### src/rtl/popcount_stream_accumulator.sv
// popcount_stream_accumulator
// Counts 1s and 0s across a multi-word frame on a valid/ready input stream.
// The two-stage pipeline first registers the popcount of each word.
// It then accumulates per-frame totals.
// Totals are presented on a valid/ready result port.
// Optional feature: define POPCNT_SATURATE_EN to make the frame counters saturate
// on overflow. When it is undefined, the counters wrap. Overflow is reported either way.

module popcount_stream_accumulator #(
  parameter int DATA_WIDTH = 32,
  parameter int CNT_WIDTH  = 16
) (
  input  logic                  clk,
  input  logic                  rst_n,
  input  logic                  in_valid,
  output logic                  in_ready,
  input  logic [DATA_WIDTH-1:0] in_data,
  input  logic                  in_last,
  output logic                  out_valid,
  input  logic                  out_ready,
  output logic [CNT_WIDTH-1:0]  ones_total,
  output logic [CNT_WIDTH-1:0]  zeros_total,
  output logic [CNT_WIDTH-1:0]  frame_words,
  output logic                  overflow
);

  localparam int PC_W  = $clog2(DATA_WIDTH + 1);
  // The sums are wide enough to hold a full counter plus one word's contribution.
  // Any bit at or above CNT_WIDTH therefore marks an overflow.
  localparam int EXT_W = ((PC_W > CNT_WIDTH) ? PC_W : CNT_WIDTH) + 1;
  localparam logic [EXT_W-1:0] DW_EXT  = EXT_W'(DATA_WIDTH);
  localparam logic [EXT_W-1:0] ONE_EXT = EXT_W'(1);

  typedef enum logic [1:0] {
    IDLE  = 2'd0,
    ACCUM = 2'd1,
    DONE  = 2'd2
  } state_t;

  state_t state;
  state_t state_next;

  logic [PC_W-1:0]      in_pc;
  logic [PC_W-1:0]      s1_pc;
  logic                 s1_valid;
  logic                 s1_last;

  logic [CNT_WIDTH-1:0] acc_ones;
  logic [CNT_WIDTH-1:0] acc_zeros;
  logic [CNT_WIDTH-1:0] acc_words;
  logic                 acc_ovf;

  logic [EXT_W-1:0]     ones_sum;
  logic [EXT_W-1:0]     zeros_sum;
  logic [EXT_W-1:0]     words_sum;
  logic                 ones_of;
  logic                 zeros_of;
  logic                 words_of;
  logic [CNT_WIDTH-1:0] ones_next;
  logic [CNT_WIDTH-1:0] zeros_next;
  logic [CNT_WIDTH-1:0] words_next;
  logic                 ovf_next;

  logic                 accept;
  logic                 frame_end;
  logic                 result_taken;

  // Input is blocked from the moment the last word enters S1 until the result is taken.
  assign in_ready     = (state != DONE) && !(s1_valid && s1_last);
  assign accept       = in_valid && in_ready;
  assign frame_end    = s1_valid && s1_last;
  assign result_taken = out_valid && out_ready;

  // Combinational popcount of the incoming word
  always_comb begin
    in_pc = '0;
    for (int i = 0; i < DATA_WIDTH; i++) begin
      in_pc = in_pc + PC_W'(in_data[i]);
    end
  end

  // Stage 1: capture the word's popcount and its last flag on acceptance
  always_ff @(posedge clk or negedge rst_n) begin
    if (!rst_n) begin
      s1_pc    <= '0;
      s1_last  <= 1'b0;
      s1_valid <= 1'b0;
    end else if (accept) begin
      s1_pc    <= in_pc;
      s1_last  <= in_last;
      s1_valid <= 1'b1;
    end else begin
      s1_valid <= 1'b0;
    end
  end

  // Stage 2 arithmetic: compute updated counters and detect overflow
  always_comb begin
    ones_sum   = EXT_W'(acc_ones) + EXT_W'(s1_pc);
    zeros_sum  = EXT_W'(acc_zeros) + (DW_EXT - EXT_W'(s1_pc));
    words_sum  = EXT_W'(acc_words) + ONE_EXT;
    ones_of    = |ones_sum[EXT_W-1:CNT_WIDTH];
    zeros_of   = |zeros_sum[EXT_W-1:CNT_WIDTH];
    words_of   = |words_sum[EXT_W-1:CNT_WIDTH];
    ones_next  = ones_sum[CNT_WIDTH-1:0];
    zeros_next = zeros_sum[CNT_WIDTH-1:0];
    words_next = words_sum[CNT_WIDTH-1:0];
`ifdef POPCNT_SATURATE_EN
    // A counter already at its maximum stays there, because further sums overflow again.
    if (ones_of)  ones_next  = '1;
    if (zeros_of) zeros_next = '1;
    if (words_of) words_next = '1;
`endif
    ovf_next   = acc_ovf | ones_of | zeros_of | words_of;
  end

  // Stage 2 accumulators: update on every S1 word and clear when the frame closes
  always_ff @(posedge clk or negedge rst_n) begin
    if (!rst_n) begin
      acc_ones  <= '0;
      acc_zeros <= '0;
      acc_words <= '0;
      acc_ovf   <= 1'b0;
    end else if (frame_end) begin
      acc_ones  <= '0;
      acc_zeros <= '0;
      acc_words <= '0;
      acc_ovf   <= 1'b0;
    end else if (s1_valid) begin
      acc_ones  <= ones_next;
      acc_zeros <= zeros_next;
      acc_words <= words_next;
      acc_ovf   <= ovf_next;
    end
  end

  // Result registers: load at frame end, then hold the values past the handshake
  always_ff @(posedge clk or negedge rst_n) begin
    if (!rst_n) begin
      ones_total  <= '0;
      zeros_total <= '0;
      frame_words <= '0;
      overflow    <= 1'b0;
      out_valid   <= 1'b0;
    end else if (frame_end) begin
      ones_total  <= ones_next;
      zeros_total <= zeros_next;
      frame_words <= words_next;
      overflow    <= ovf_next;
      out_valid   <= 1'b1;
    end else if (result_taken) begin
      out_valid   <= 1'b0;
    end
  end

  // Frame state register
  always_ff @(posedge clk or negedge rst_n) begin
    if (!rst_n) begin
      state <= IDLE;
    end else begin
      state <= state_next;
    end
  end

  // Next-state logic. A single-word frame goes straight from IDLE to DONE.
  always_comb begin
    state_next = state;
    unique case (state)
      IDLE: begin
        if (frame_end) begin
          state_next = DONE;
        end else if (accept && !in_last) begin
          state_next = ACCUM;
        end
      end
      ACCUM: begin
        if (frame_end) begin
          state_next = DONE;
        end
      end
      DONE: begin
        if (result_taken) begin
          state_next = IDLE;
        end
      end
      default: state_next = IDLE;
    endcase
  end

endmodule

### config.mk
export PLATFORM = ihp-sg13g2
export DESIGN_NAME = popcount_stream_accumulator
export DESIGN_NICKNAME = d
export VERILOG_FILES = /design/src/rtl/popcount_stream_accumulator.sv
export SDC_FILE = /design/constraint.sdc
export NUM_CORES = 1
export LEC_CHECK = 0
export ABC_AREA = 1
export BUFFER_PORTS_ARGS = -buffer_cell sg13g2_buf_2
export CAP_MARGIN = 20
export CORE_MARGIN = 25
export CORE_UTILIZATION = 60
export DETAILED_ROUTE_END_ITERATION = 12
export PLACE_DENSITY = 0.89
export SLEW_MARGIN = 20
export SYNTH_ARGS = -nofsm -noshare
export SYNTH_HDL_FRONTEND = slang
export SYNTH_SLANG_ARGS = --single-unit
### constraint.sdc
create_clock -name clk -period 3.7 [get_ports clk]
set_input_delay 0.185 -clock clk [delete_from_list [all_inputs] [get_ports clk]]
set_output_delay 0.185 -clock clk [all_outputs]
set_load 0.01 [all_outputs]
==> run summary, run 1 <==
## Outcome
• **status** complete, but fails checks
• **violated checks** fanout limit

## Synthesis
• **Avg Cell Area, Syn** 14.74 um^2
• **Yosys reg bits** 109
• **Post-Synthesis Cell Area** 11580 um^2
• **fraction of the yosys area taken by sequential cells** 0.4610
• **post-synth net total** 823
• **total number of yosys warnings** 1
• **number of distinct library cells after synthesis** 26
• **number of instances in the synthesized netlist** 786

## Clocking
• **total CTS buffers** 17
• **number of buffers inserted by hold repair at cts** 0
• **CTS root buf** buf_4
• **post-CTS clock slew at the launch and capture registers of the worst setup and hold paths** 40 ps
• **clock tree from TritonCTS** done
• **number of buffers on the longest clock path** 2
• **number of clock sinks** 109
• **worst skew pair latency** 330 ps
• **Post-CTS Resized** 0
• **CTS H-Tree Depth** 4
• **number of setup buffers added after CTS** 0

## Timing
• **Final setup viols** 0
• **sum of negative setup slack** 0 ps
• **worst-margin pin slew** 314.0 ps
• **unrepaired setup endpoints after global routing** false
• **total count of hold-check failures in the final report** 0
• **normalized max-slew margin** 0.8748
• **Max Clk Rate** 0.3709 GHz
• **largest clock skew in the final design** 5.027 ps
• **minimum clock period** 2696 ps
• **max-slew violation count** 0
• **pins over their fanout limit** 1
• **Final period util** 0.7288

## Floorplan
• **core box area** 18810 um^2
• **die area** 35700 um^2
• **count of standard-cell rows** 36
• **initial standard-cell utilization of the core** 0.6157
• **n_taps** 0
• **I/O pin count** 88
• **die width** 188.9 um
• **overall die height** 188.9 um

## Layout
• **share of final-layout standard cells stronger than drive strength 1** 0.1413
• **commonest cells after routing, fill and taps aside** nand2_1 (148), inv_1 (120), dfrbpq_1 (109), buf_2 (87), xnor2_1 (65)
• **diode insertion count for antenna repair** 0
• **most common library cell in the layout ignoring fill and taps** nand2_1
• **number of nets at the end of the flow** 949
• **share of the core filled with cells in the final layout** 0.6861
• **layout-stage area growth over the synthesis result** 11.42%

## Global route
• **wire length of the first global-routing pass** 32030 um
• **overall overflow remaining after global route** 0
• **gr usage total** 0.07486
• **antenna violations before repair** 0
• **pin count of the biggest net entering global routing** 17
• **vias in the first global route** 5223

## Drt
• **wire length per cell** 21.63 um
• **post-detailed-route via-to-cell ratio** 5.561
• **Metal3 routed wirelength** 8327 um
• **1st-pass router iterations** 4
• **Initial DRC Count** 252
• **aggregate routed wire length** 19750 um
• **total length of routed Metal4 wires** 365 um
• **number of vias after detailed routing** 5077
• **wire length on Metal2** 11060 um
• **antenna viol nets, final** 0
• **DRC viols** 0

## Placed design
• **Detail Placement HPWL** 16290 um
• **Port Buffer Count** 87
• **RD Place Congestion** 0.5279

## Setup path
• **arrival time of the worst setup path** 2910 ps
• **library cell contributing the largest single delay on the critical path** dfrbpq_1
• **worst setup slack for register-to-register paths** 1000 ps
• **reg-to-reg endpoint** acc_ovf
• **Worst Setup End Kind** register
• **Slowest Stage Delay on Critical Path** 240 ps
• **maximum net fanout on the critical path** 5
• **required time worst endpoint** 3910 ps
• **cell occurring most often along the worst timing path** nand2_1
• **Critical Path Source Type** register
• **number of cells traversed by the worst register-to-register path** 29
• **critical setup path kind** register to register
• **Critical R2R Launch** s1_pc[1]

## Run
• **MaxCap Viol Count** 0

## Worst hold path
• **worst hold path class** primary input to register
• **worst min-delay path endpoint** out_valid
• **number of cells on the worst hold path** 2
• **startpoint of the tightest hold check path** out_ready

## Power
• **total power per unit cell area** 308.0 nW/um^2
• **Max rail drop VDD** 8189 uV
• **leakage** 0.4473 uW

[synth_stat cells (all sizes together)]
library cell / instances / area, um^2
a21o: 4 / 50.80
a21oi: 35 / 333.8
and2: 5 / 45.36
buf: 19 / 157.9
dfrbpq: 109 / 5340
inv: 120 / 658.6
mux2: 41 / 743.9
nand2: 159 / 1194
nand2b: 13 / 117.9
nand3: 38 / 344.7
nand3b: 1 / 12.70
nand4: 1 / 10.89
nor2: 69 / 526.2
nor2b: 12 / 108.9
nor3: 7 / 70.76
o21ai: 64 / 580.6
or2: 1 / 9.072
xnor2: 65 / 943.5
xor2: 23 / 333.8
[final cells by class]
class                      count  area (um^2)
clock buffer                  17        391.9
fill                         872         5906
clock inverter                 3        16.33
sequential                   109         5340
multi-input combinational    538         5427
inverter                     120        658.6
timing repair buffer         126         1072
[worst max path at each step]
stage          slack, ps        to  startpoint  depth (start not counted)
3_3_place_gp        1230  overflow    s1_pc[1]                         29
2_1_floorplan       1470   acc_ovf    s1_pc[1]                         29
5_1_grt              670   acc_ovf    s1_pc[1]                         29
3_5_place_dp        1090  overflow    s1_pc[1]                         29
4_1_cts             1010   acc_ovf    s1_pc[1]                         29
6_report            1000   acc_ovf    s1_pc[1]                         29
[registers in the layout (all words and copies together), names as in the netlist]
name         cells
acc_ones        16
acc_ovf          1
acc_words       16
acc_zeros       16
frame_words     16
ones_total      16
out_valid        1
overflow         1
s1_last          1
s1_pc            6
s1_valid         1
state            2
zeros_total     16
[cells by family after synthesis]
kind of cell,count (synthesis),share of synthesized area
xor gates and xnor gates,88,0.1103
buffers and inverters,139,0.07049
DFF,109,0.4610
muxes,41,0.06422
and+or+nand+nor,306,0.2107
AOI/OAI and AO/OA,103,0.08333
[report_power, final]
part	switching (uW)	total (uW)	internal (uW)
sequential	117	2060	1950
clock	268	597	328
combinational	753	1310	561
[per-layer routing]
layer / track usage / vias up / part of all wire
Metal2: 0.1924 / 2196 / 0.56
Metal1: - / 2803 / -
Metal4: 0 / 0 / 0.018
Metal3: 0.1155 / 78 / 0.42
Metal5: 0 / - / 0
[critical path: cells and delay by family (launching register included)]
kind | cells | cell delay (ps)
simple gates | 16 | 1330
compound gates | 5 | 470
buf+inv | 7 | 370
flops | 1 | 240
xor+xnor | 1 | 170
[metrics by stage]
stage / std cells / cell area, um^2 / hold slack, ps / power, uW / setup WS (ps)
6_report: 913 / 12910 / 24.44 / 3974 / 1004
5_1_grt: 913 / 12910 / 8.634 / 4206 / 665.2
4_1_cts: 913 / 12910 / 10.74 / 3996 / 1008
3_5_place_dp: 893 / 12500 / 287.7 / 3397 / 1094
3_3_place_gp: 893 / 12500 / 278.9 / 3346 / 1229
2_1_floorplan: 786 / 11580 / 266.1 / 3034 / 1467
Power figures use the tool's default switching activity.
==> run 2: changes to the inputs <==
CORE_UTILIZATION = 59   (was 60)
PLACE_DENSITY = 0.88   (was 0.89)
clock period = 2.57 ns   (was 3.7 ns; I/O delays follow)
==> run 2 against run 1 <==
The run still ends with fanout limit unresolved. Core utilization up 3.2 points. Register-to-register slack worse by 970 ps. Sequential share of layout area down 2.1 points. Non-clock buffer count up 27. Via count up 6.2%.
==> run summary, run 2 (synthesis gave the netlist of run 1 again) <==
## Run
• **MaxCap Viol Count** 0, unchanged

## Outcome
• **status** complete, but fails checks, unchanged
• **violated checks** fanout limit, unchanged

## Clocking
• **clock tree from TritonCTS** done, unchanged
• **worst skew pair latency** 300 ps, was 330 ps
• **total CTS buffers** 17, unchanged
• **number of clock sinks** 109, unchanged
• **number of buffers on the longest clock path** 2, unchanged
• **post-CTS clock slew at the launch and capture registers of the worst setup and hold paths** 30 ps, was 40 ps
• **CTS root buf** buf_8, was buf_4
• **CTS H-Tree Depth** 4, unchanged

## Placed design
• **number of cells in the design after placement** 900, was 893
• **Port Buffer Count** 87, unchanged
• **RD Place Congestion** 0.5247, was 0.5279
• **cell area after placement** 12550 um^2, was 12500 um^2
• **Detail Placement HPWL** 15950 um, was 16290 um

## Timing
• **Max Clk Rate** 0.3943 GHz, was 0.3709 GHz
• **largest clock skew in the final design** 14.37 ps, was 5.027 ps
• **total count of hold-check failures in the final report** 0, unchanged
• **Final period util** 0.9868, was 0.7288
• **max-slew violation count** 0, unchanged
• **normalized max-slew margin** 0.8581, was 0.8748
• **minimum clock period** 2536 ps, was 2696 ps
• **Final setup viols** 0, unchanged
• **pins over their fanout limit** 1, unchanged
• **worst-margin pin slew** 355.9 ps, was 314.0 ps

## Setup path
• **Worst Setup End Kind** register, unchanged
• **Critical R2R Launch** s1_pc[1], unchanged
• **cell occurring most often along the worst timing path** nand2_2, was nand2_1
• **worst setup slack for register-to-register paths** 30 ps, was 1000 ps
• **maximum net fanout on the critical path** 5, unchanged
• **number of cells traversed by the worst register-to-register path** 29, unchanged
• **Slowest Stage Delay on Critical Path** 220 ps, was 240 ps
• **Critical Path Source Type** register, unchanged
• **required time worst endpoint** 2740 ps, was 3910 ps
• **critical setup path kind** register to register, unchanged
• **arrival time of the worst setup path** 2710 ps, was 2910 ps
• **number of buffers and inverters on the critical path** 7, unchanged
• **reg-to-reg endpoint** acc_ovf, unchanged
• **gate family responsible for the most delay along the worst path** simple AND/OR/NAND/NOR gates, unchanged
• **library cell contributing the largest single delay on the critical path** dfrbpq_2, was dfrbpq_1

## Drt
• **Initial DRC Count** 296, was 252
• **antenna viol nets, final** 0, unchanged
• **post-detailed-route via-to-cell ratio** 5.738, was 5.561
• **DRC viols** 0, unchanged
• **1st-pass router iterations** 4, unchanged
• **aggregate routed wire length** 22090 um, was 19750 um
• **number of vias after detailed routing** 5394, was 5077
• **wire length per cell** 23.50 um, was 21.63 um

## Floorplan
• **core box area** 18940 um^2, was 18810 um^2
• **n_taps** 0, unchanged
• **initial standard-cell utilization of the core** 0.6115, was 0.6157
• **I/O pin count** 88, unchanged
• **die width** 190.1 um, was 188.9 um
• **die area** 36140 um^2, was 35700 um^2
• **overall die height** 190.1 um, was 188.9 um
• **count of standard-cell rows** 36, unchanged

## Layout
• **commonest cells after routing, fill and taps aside** nand2_1 (137), inv_1 (115), dfrbpq_1 (106), buf_2 (87), xnor2_1 (65), was nand2_1 (148), inv_1 (120), dfrbpq_1 (109), buf_2 (87), xnor2_1 (65)
• **number of nets at the end of the flow** 976, was 949
• **Final Instance Area** 13600 um^2, was 12910 um^2
• **most common library cell in the layout ignoring fill and taps** nand2_1, unchanged
• **Final Non-Filler Cells** 940, was 913
• **Filler Cell Count** 841, was 872
• **layout-stage area growth over the synthesis result** 17.39%, was 11.42%
• **diode insertion count for antenna repair** 0, unchanged
• **share of final-layout standard cells stronger than drive strength 1** 0.1745, was 0.1413

## Power
• **leakage** 0.4293 uW, was 0.4473 uW
• **switching share of power** 0.2817, was 0.2863
• **clock network power share** 0.222, was 0.150
• **reported net switching power** 1802 uW, was 1138 uW
• **total power per unit cell area** 470.5 nW/um^2, was 308.0 nW/um^2
• **Comb power frac** 0.313, was 0.331
• **Max rail drop VDD** 9426 uV, was 8189 uV
• **Flop pwr share** 0.466, was 0.519
• **Int Power** 4594 uW, was 2836 uW

## Global route
• **antenna violations before repair** 0, unchanged
• **vias in the first global route** 5372, was 5223
• **wire length of the first global-routing pass** 33510 um, was 32030 um
• **pin count of the biggest net entering global routing** 17, unchanged
• **gr usage total** 0.07857, was 0.07486
• **overall overflow remaining after global route** 0, unchanged

## Worst hold path
• **worst hold path class** primary input to asynchronous set/reset pin, was primary input to register

-- run 2: power by group through the flow --
| stage | Sequential [uW] | Clock (uW) | Combinational, uW |
|---|---|---|---|
| 2_1_floorplan | 2980 | 0 | 1390 |
| 4_1_cts | 2970 | 1430 | 1930 |
| 3_3_place_gp | 2970 | 0 | 1830 |
| 6_report | 2980 | 1420 | 2000 |
| 3_5_place_dp | 2990 | 0 | 1910 |
| 5_1_grt | 3010 | 1490 | 2240 |
-- run 2: worst max path at each step --
stage | start | to | slack [ps] | cells past startpoint
after CTS | s1_pc[1] | acc_zeros[15] | 6 | 23
after detailed placement | s1_pc[1] | acc_ovf | -10 | 29
after global routing | acc_words[0] | acc_words[15] | -150 | 28
after global placement | s1_pc[1] | overflow | 160 | 29
after floorplan | s1_pc[1] | acc_ovf | 340 | 29
final | s1_pc[1] | acc_ovf | 30 | 29
-- run 2: routing by layer --
metal / up-vias / wire length (um) / global-route usage
Metal3: 152 / 8834 / 0.1173
Metal5: - / 0 / 0
Metal1: 2856 / - / -
Metal2: 2386 / 12300 / 0.2061
Metal4: 0 / 965 / 0.0008614
-- run 2: repair_timing --
action / 4_1_cts / 5_1_grt
hold buffers: 0 / 2
pin swaps: 1 / 26
resized for setup: 3 / 32
endpoints found under the setup margin: 3 / 16
hold endpoints to repair: 0 / 2
setup buffers: 1 / 17
gates cloned: 0 / 0
-- run 2: area by class of cell --
type                            count  area [um^2]  share of cell area
Multi-Input combinational cell    538         5532              0.4069
Sequential cell                   109         5345              0.3931
Timing Repair Buffer              153         1286             0.09461
Clock buffer                       17        749.3             0.05511
Inverter                          120        667.7             0.04911
Clock inverter                      3        16.33            0.001201
-- run 2: per-stage QoR --
step           TNS, ps  worst slack (ps)  utilization  total power, uW  hold WS [ps]
2_1_floorplan        0             337.0            -             4368         209.6
3_3_place_gp         0             160.1       0.6625             4809         286.3
3_5_place_dp    -17.93            -13.25       0.6625             4893         284.4
4_1_cts              0             6.418       0.7040             6332         1.212
5_1_grt         -497.7            -145.1       0.7178             6737         2.375
6_report             0             33.95       0.7178             6397         30.33
-- run 2: worst register-to-register path, delay by kind of cell (launching register included) --
family	cells	stage delay [ps]
buf+inv	7	320
flops	1	220
xor+xnor	1	140
compound gates	5	510
simple gates	16	1230
==> run 3: changes to the inputs <==
HOLD_SLACK_MARGIN = 0.12   (was default)
RECOVER_POWER = 100   (was default)
clock period = 2.6 ns   (was 2.57 ns; I/O delays follow)
==> run 3 against run 2 <==
The run ends with fanout limit, setup timing unresolved. Hold slack improved by 170 ps. Clock-buffer cell count is the same. Via count is 0.22% higher. Sequential power about the same. Register-to-register slack worse by 110 ps. Critical endpoint is now acc_ones[3]. Largest cell class unchanged. Highest routed layer unchanged.
==> run summary, run 3 (synthesis gave the netlist of run 1 again) <==
## Outcome
• **status** complete, but fails checks, unchanged
• **violated checks** fanout limit, setup timing, was fanout limit

## Setup path
• **capture point of the worst path** acc_ones[3], was acc_ovf
• **maximum net fanout on the critical path** 5, unchanged
• **critical setup path kind** register to register, unchanged
• **Slowest Stage Delay on Critical Path** 230 ps, was 220 ps
• **Worst Setup End Kind** register, unchanged
• **number of logic stages on the critical path including buffering** 28, was 29
• **Critical R2R Launch** s1_pc[1], unchanged
• **reg-to-reg endpoint** acc_ones[3], was acc_ovf
• **number of buffers and inverters on the critical path** 22, was 7
• **required time worst endpoint** 2740 ps, about the same
• **arrival time of the worst setup path** 2820 ps, was 2710 ps
• **number of cells traversed by the worst register-to-register path** 28, was 29
• **startpoint of the worst setup timing path** s1_pc[1], unchanged
• **cell occurring most often along the worst timing path** buf_1, was nand2_2
• **gate family responsible for the most delay along the worst path** buffers and inverters, was simple AND/OR/NAND/NOR gates
• **worst setup slack for register-to-register paths** -80 ps, was 30 ps
• **Critical Path Source Type** register, unchanged
• **library cell contributing the largest single delay on the critical path** dfrbpq_2, unchanged

## Floorplan
• **overall die height** 190.1 um, unchanged
• **n_taps** 0, unchanged
• **initial standard-cell utilization of the core** 0.6115, unchanged
• **die area** 36140 um^2, unchanged
• **core box area** 18940 um^2, unchanged
• **count of standard-cell rows** 36, unchanged
• **die width** 190.1 um, unchanged
• **I/O pin count** 88, unchanged

## Run
• **MaxCap Viol Count** 0, unchanged

## Drt
• **DRC viols** 0, unchanged
• **antenna viol nets, final** 0, unchanged
• **number of vias after detailed routing** 5406, was 5394
• **Initial DRC Count** 330, was 296
• **post-detailed-route via-to-cell ratio** 5.620, was 5.738
• **1st-pass router iterations** 4, unchanged
• **aggregate routed wire length** 21880 um, was 22090 um
• **wire length per cell** 22.74 um, was 23.50 um

## Clocking
• **number of buffers on the longest clock path** 2, unchanged
• **CTS H-Tree Depth** 4, unchanged
• **CTS root buf** buf_8, unchanged
• **total CTS buffers** 17, unchanged
• **number of clock sinks** 109, unchanged
• **clock tree from TritonCTS** done, unchanged
• **post-CTS clock slew at the launch and capture registers of the worst setup and hold paths** 30 ps, about the same
• **worst skew pair latency** 300 ps, about the same

## Power
• **leakage** 0.4257 uW, was 0.4293 uW
• **Max rail drop VDD** 10640 uV, was 9426 uV
• **switching share of power** 0.2838, was 0.2817
• **reported net switching power** 1811 uW, was 1802 uW
• **total power per unit cell area** 466.7 nW/um^2, was 470.5 nW/um^2
• **clock network power share** 0.216, was 0.222
• **Comb power frac** 0.322, was 0.313
• **Flop pwr share** 0.462, was 0.466
• **Int Power** 4569 uW, was 4594 uW
• **post-route total power** 6381 uW, was 6397 uW

## Timing
• **minimum clock period** 2677 ps, was 2536 ps
• **worst-margin pin slew** 323.7 ps, was 355.9 ps
• **max-slew violation count** 0, unchanged
• **worst hold slack** 201.4 ps, was 30.33 ps
• **normalized max-slew margin** 0.8709, was 0.8581
• **total count of hold-check failures in the final report** 0, unchanged
• **Final WS setup** -76.86 ps, was 33.95 ps
• **Final setup viols** 1, was 0
• **Max Clk Rate** 0.3736 GHz, was 0.3943 GHz
• **Final period util** 1.030, was 0.9868
• **pins over their fanout limit** 1, unchanged
• **unrepaired setup endpoints after global routing** true
• **largest clock skew in the final design** 7.486 ps, was 14.37 ps

## Layout
• **share of the core filled with cells in the final layout** 0.7218, was 0.7178
• **layout-stage area growth over the synthesis result** 18.04%, was 17.39%
• **Filler Cell Count** 821, was 841
• **commonest cells after routing, fill and taps aside** nand2_1 (140), buf_1 (134), inv_1 (118), dfrbpq_1 (106), xnor2_1 (65), was nand2_1 (137), inv_1 (115), dfrbpq_1 (106), buf_2 (87), xnor2_1 (65)
• **Final Instance Area** 13670 um^2, was 13600 um^2
• **share of final-layout standard cells stronger than drive strength 1** 0.1112, was 0.1745
• **most common library cell in the layout ignoring fill and taps** nand2_1, unchanged
• **diode insertion count for antenna repair** 0, unchanged
• **number of nets at the end of the flow** 998, was 976

## Global route
• **gr usage total** 0.07703, was 0.07857
• **pin count of the biggest net entering global routing** 17, unchanged
• **antenna violations before repair** 0, unchanged
• **overall overflow remaining after global route** 0, unchanged
• **wire length of the first global-routing pass** 33130 um, was 33510 um
• **vias in the first global route** 5315, was 5372

## Worst hold path
• **worst hold path class** primary input to register, was primary input to asynchronous set/reset pin

## Placed design
• **Port Buffer Count** 87, unchanged
• **setup slack at placement** -14.71 ps, was -13.25 ps
• **RD Place Congestion** 0.5254, was 0.5247
• **Detail Placement HPWL** 15710 um, was 15950 um
• **cell area after placement** 12540 um^2, was 12550 um^2

-- run 3: cell types whose count changed in the layout (fill, tap and decap cells not counted), moves of 3 or more --
cell	previous run	this run
buf_1	64	134
buf_2	87	36
dlygate4sd3_1	2	5
inv_1	115	118
inv_2	8	5
nand2_1	137	140
nand2_2	22	19
-- run 3: worst min path at each step --
stage / cells after the start / end / from / slack, ps
after floorplan: 1 / out_valid / out_ready / 210
after global placement: 1 / state[1] / state[1] / 280
after detailed placement: 2 / overflow / overflow / 290
after CTS: 5 / state[0] / in_valid / 180
after global routing: 4 / s1_pc[4] / in_valid / 210
final: 5 / state[0] / in_valid / 200
-- run 3: routing by layer --
metal   wire length (um)  track usage
Metal5                 0            0
Metal2             12140       0.2007
Metal4              1046     0.001600
Metal3              8691       0.1155
-- run 3: worst register-to-register path, delay by kind of cell (launching register included) --
family	cells	stage delay (ps)
AOI/OAI and AO/OA	3	350
xor gates and xnor gates	2	290
buffers and inverters	22	1560
DFF	1	230
and+or+nand+nor	1	100
-- run 3: per-stage QoR --
stage | cells | setup TNS (ps)
after floorplan | 786 | 0
after global placement | 899 | 0
after detailed placement | 899 | -14.71
after CTS | 926 | 0
after global routing | 962 | -1497
final | 962 | -76.86
-- run 3: layout make-up --
| cell class | instances | area (um^2) | area share |
|---|---|---|---|
| Multi-Input combinational cell | 538 | 5519 | 0.4037 |
| Clock inverter | 3 | 16.33 | 0.001194 |
| Inverter | 120 | 662.3 | 0.04843 |
| Clock buffer | 17 | 749.3 | 0.05480 |
| Timing Repair Buffer | 175 | 1381 | 0.1010 |
| Sequential cell | 109 | 5345 | 0.3909 |
-- run 3: power by group through the flow --
stage | clock [uW] | combinational (uW) | sequential (uW)
finish | 1380 | 2060 | 2950
global placement | 0 | 1810 | 2950
global route | 1440 | 2300 | 2980
detailed placement | 0 | 1880 | 2960
CTS | 1390 | 1920 | 2950
floorplan | 0 | 1370 | 2940
-- run 3: repair_timing --
action,in CTS,in global routing
resized for setup,5,24
endpoints found under the hold margin,9,0
setup buffers,2,37
setup endpoints to repair,3,14
pin swaps,2,21
hold buffers,5,0
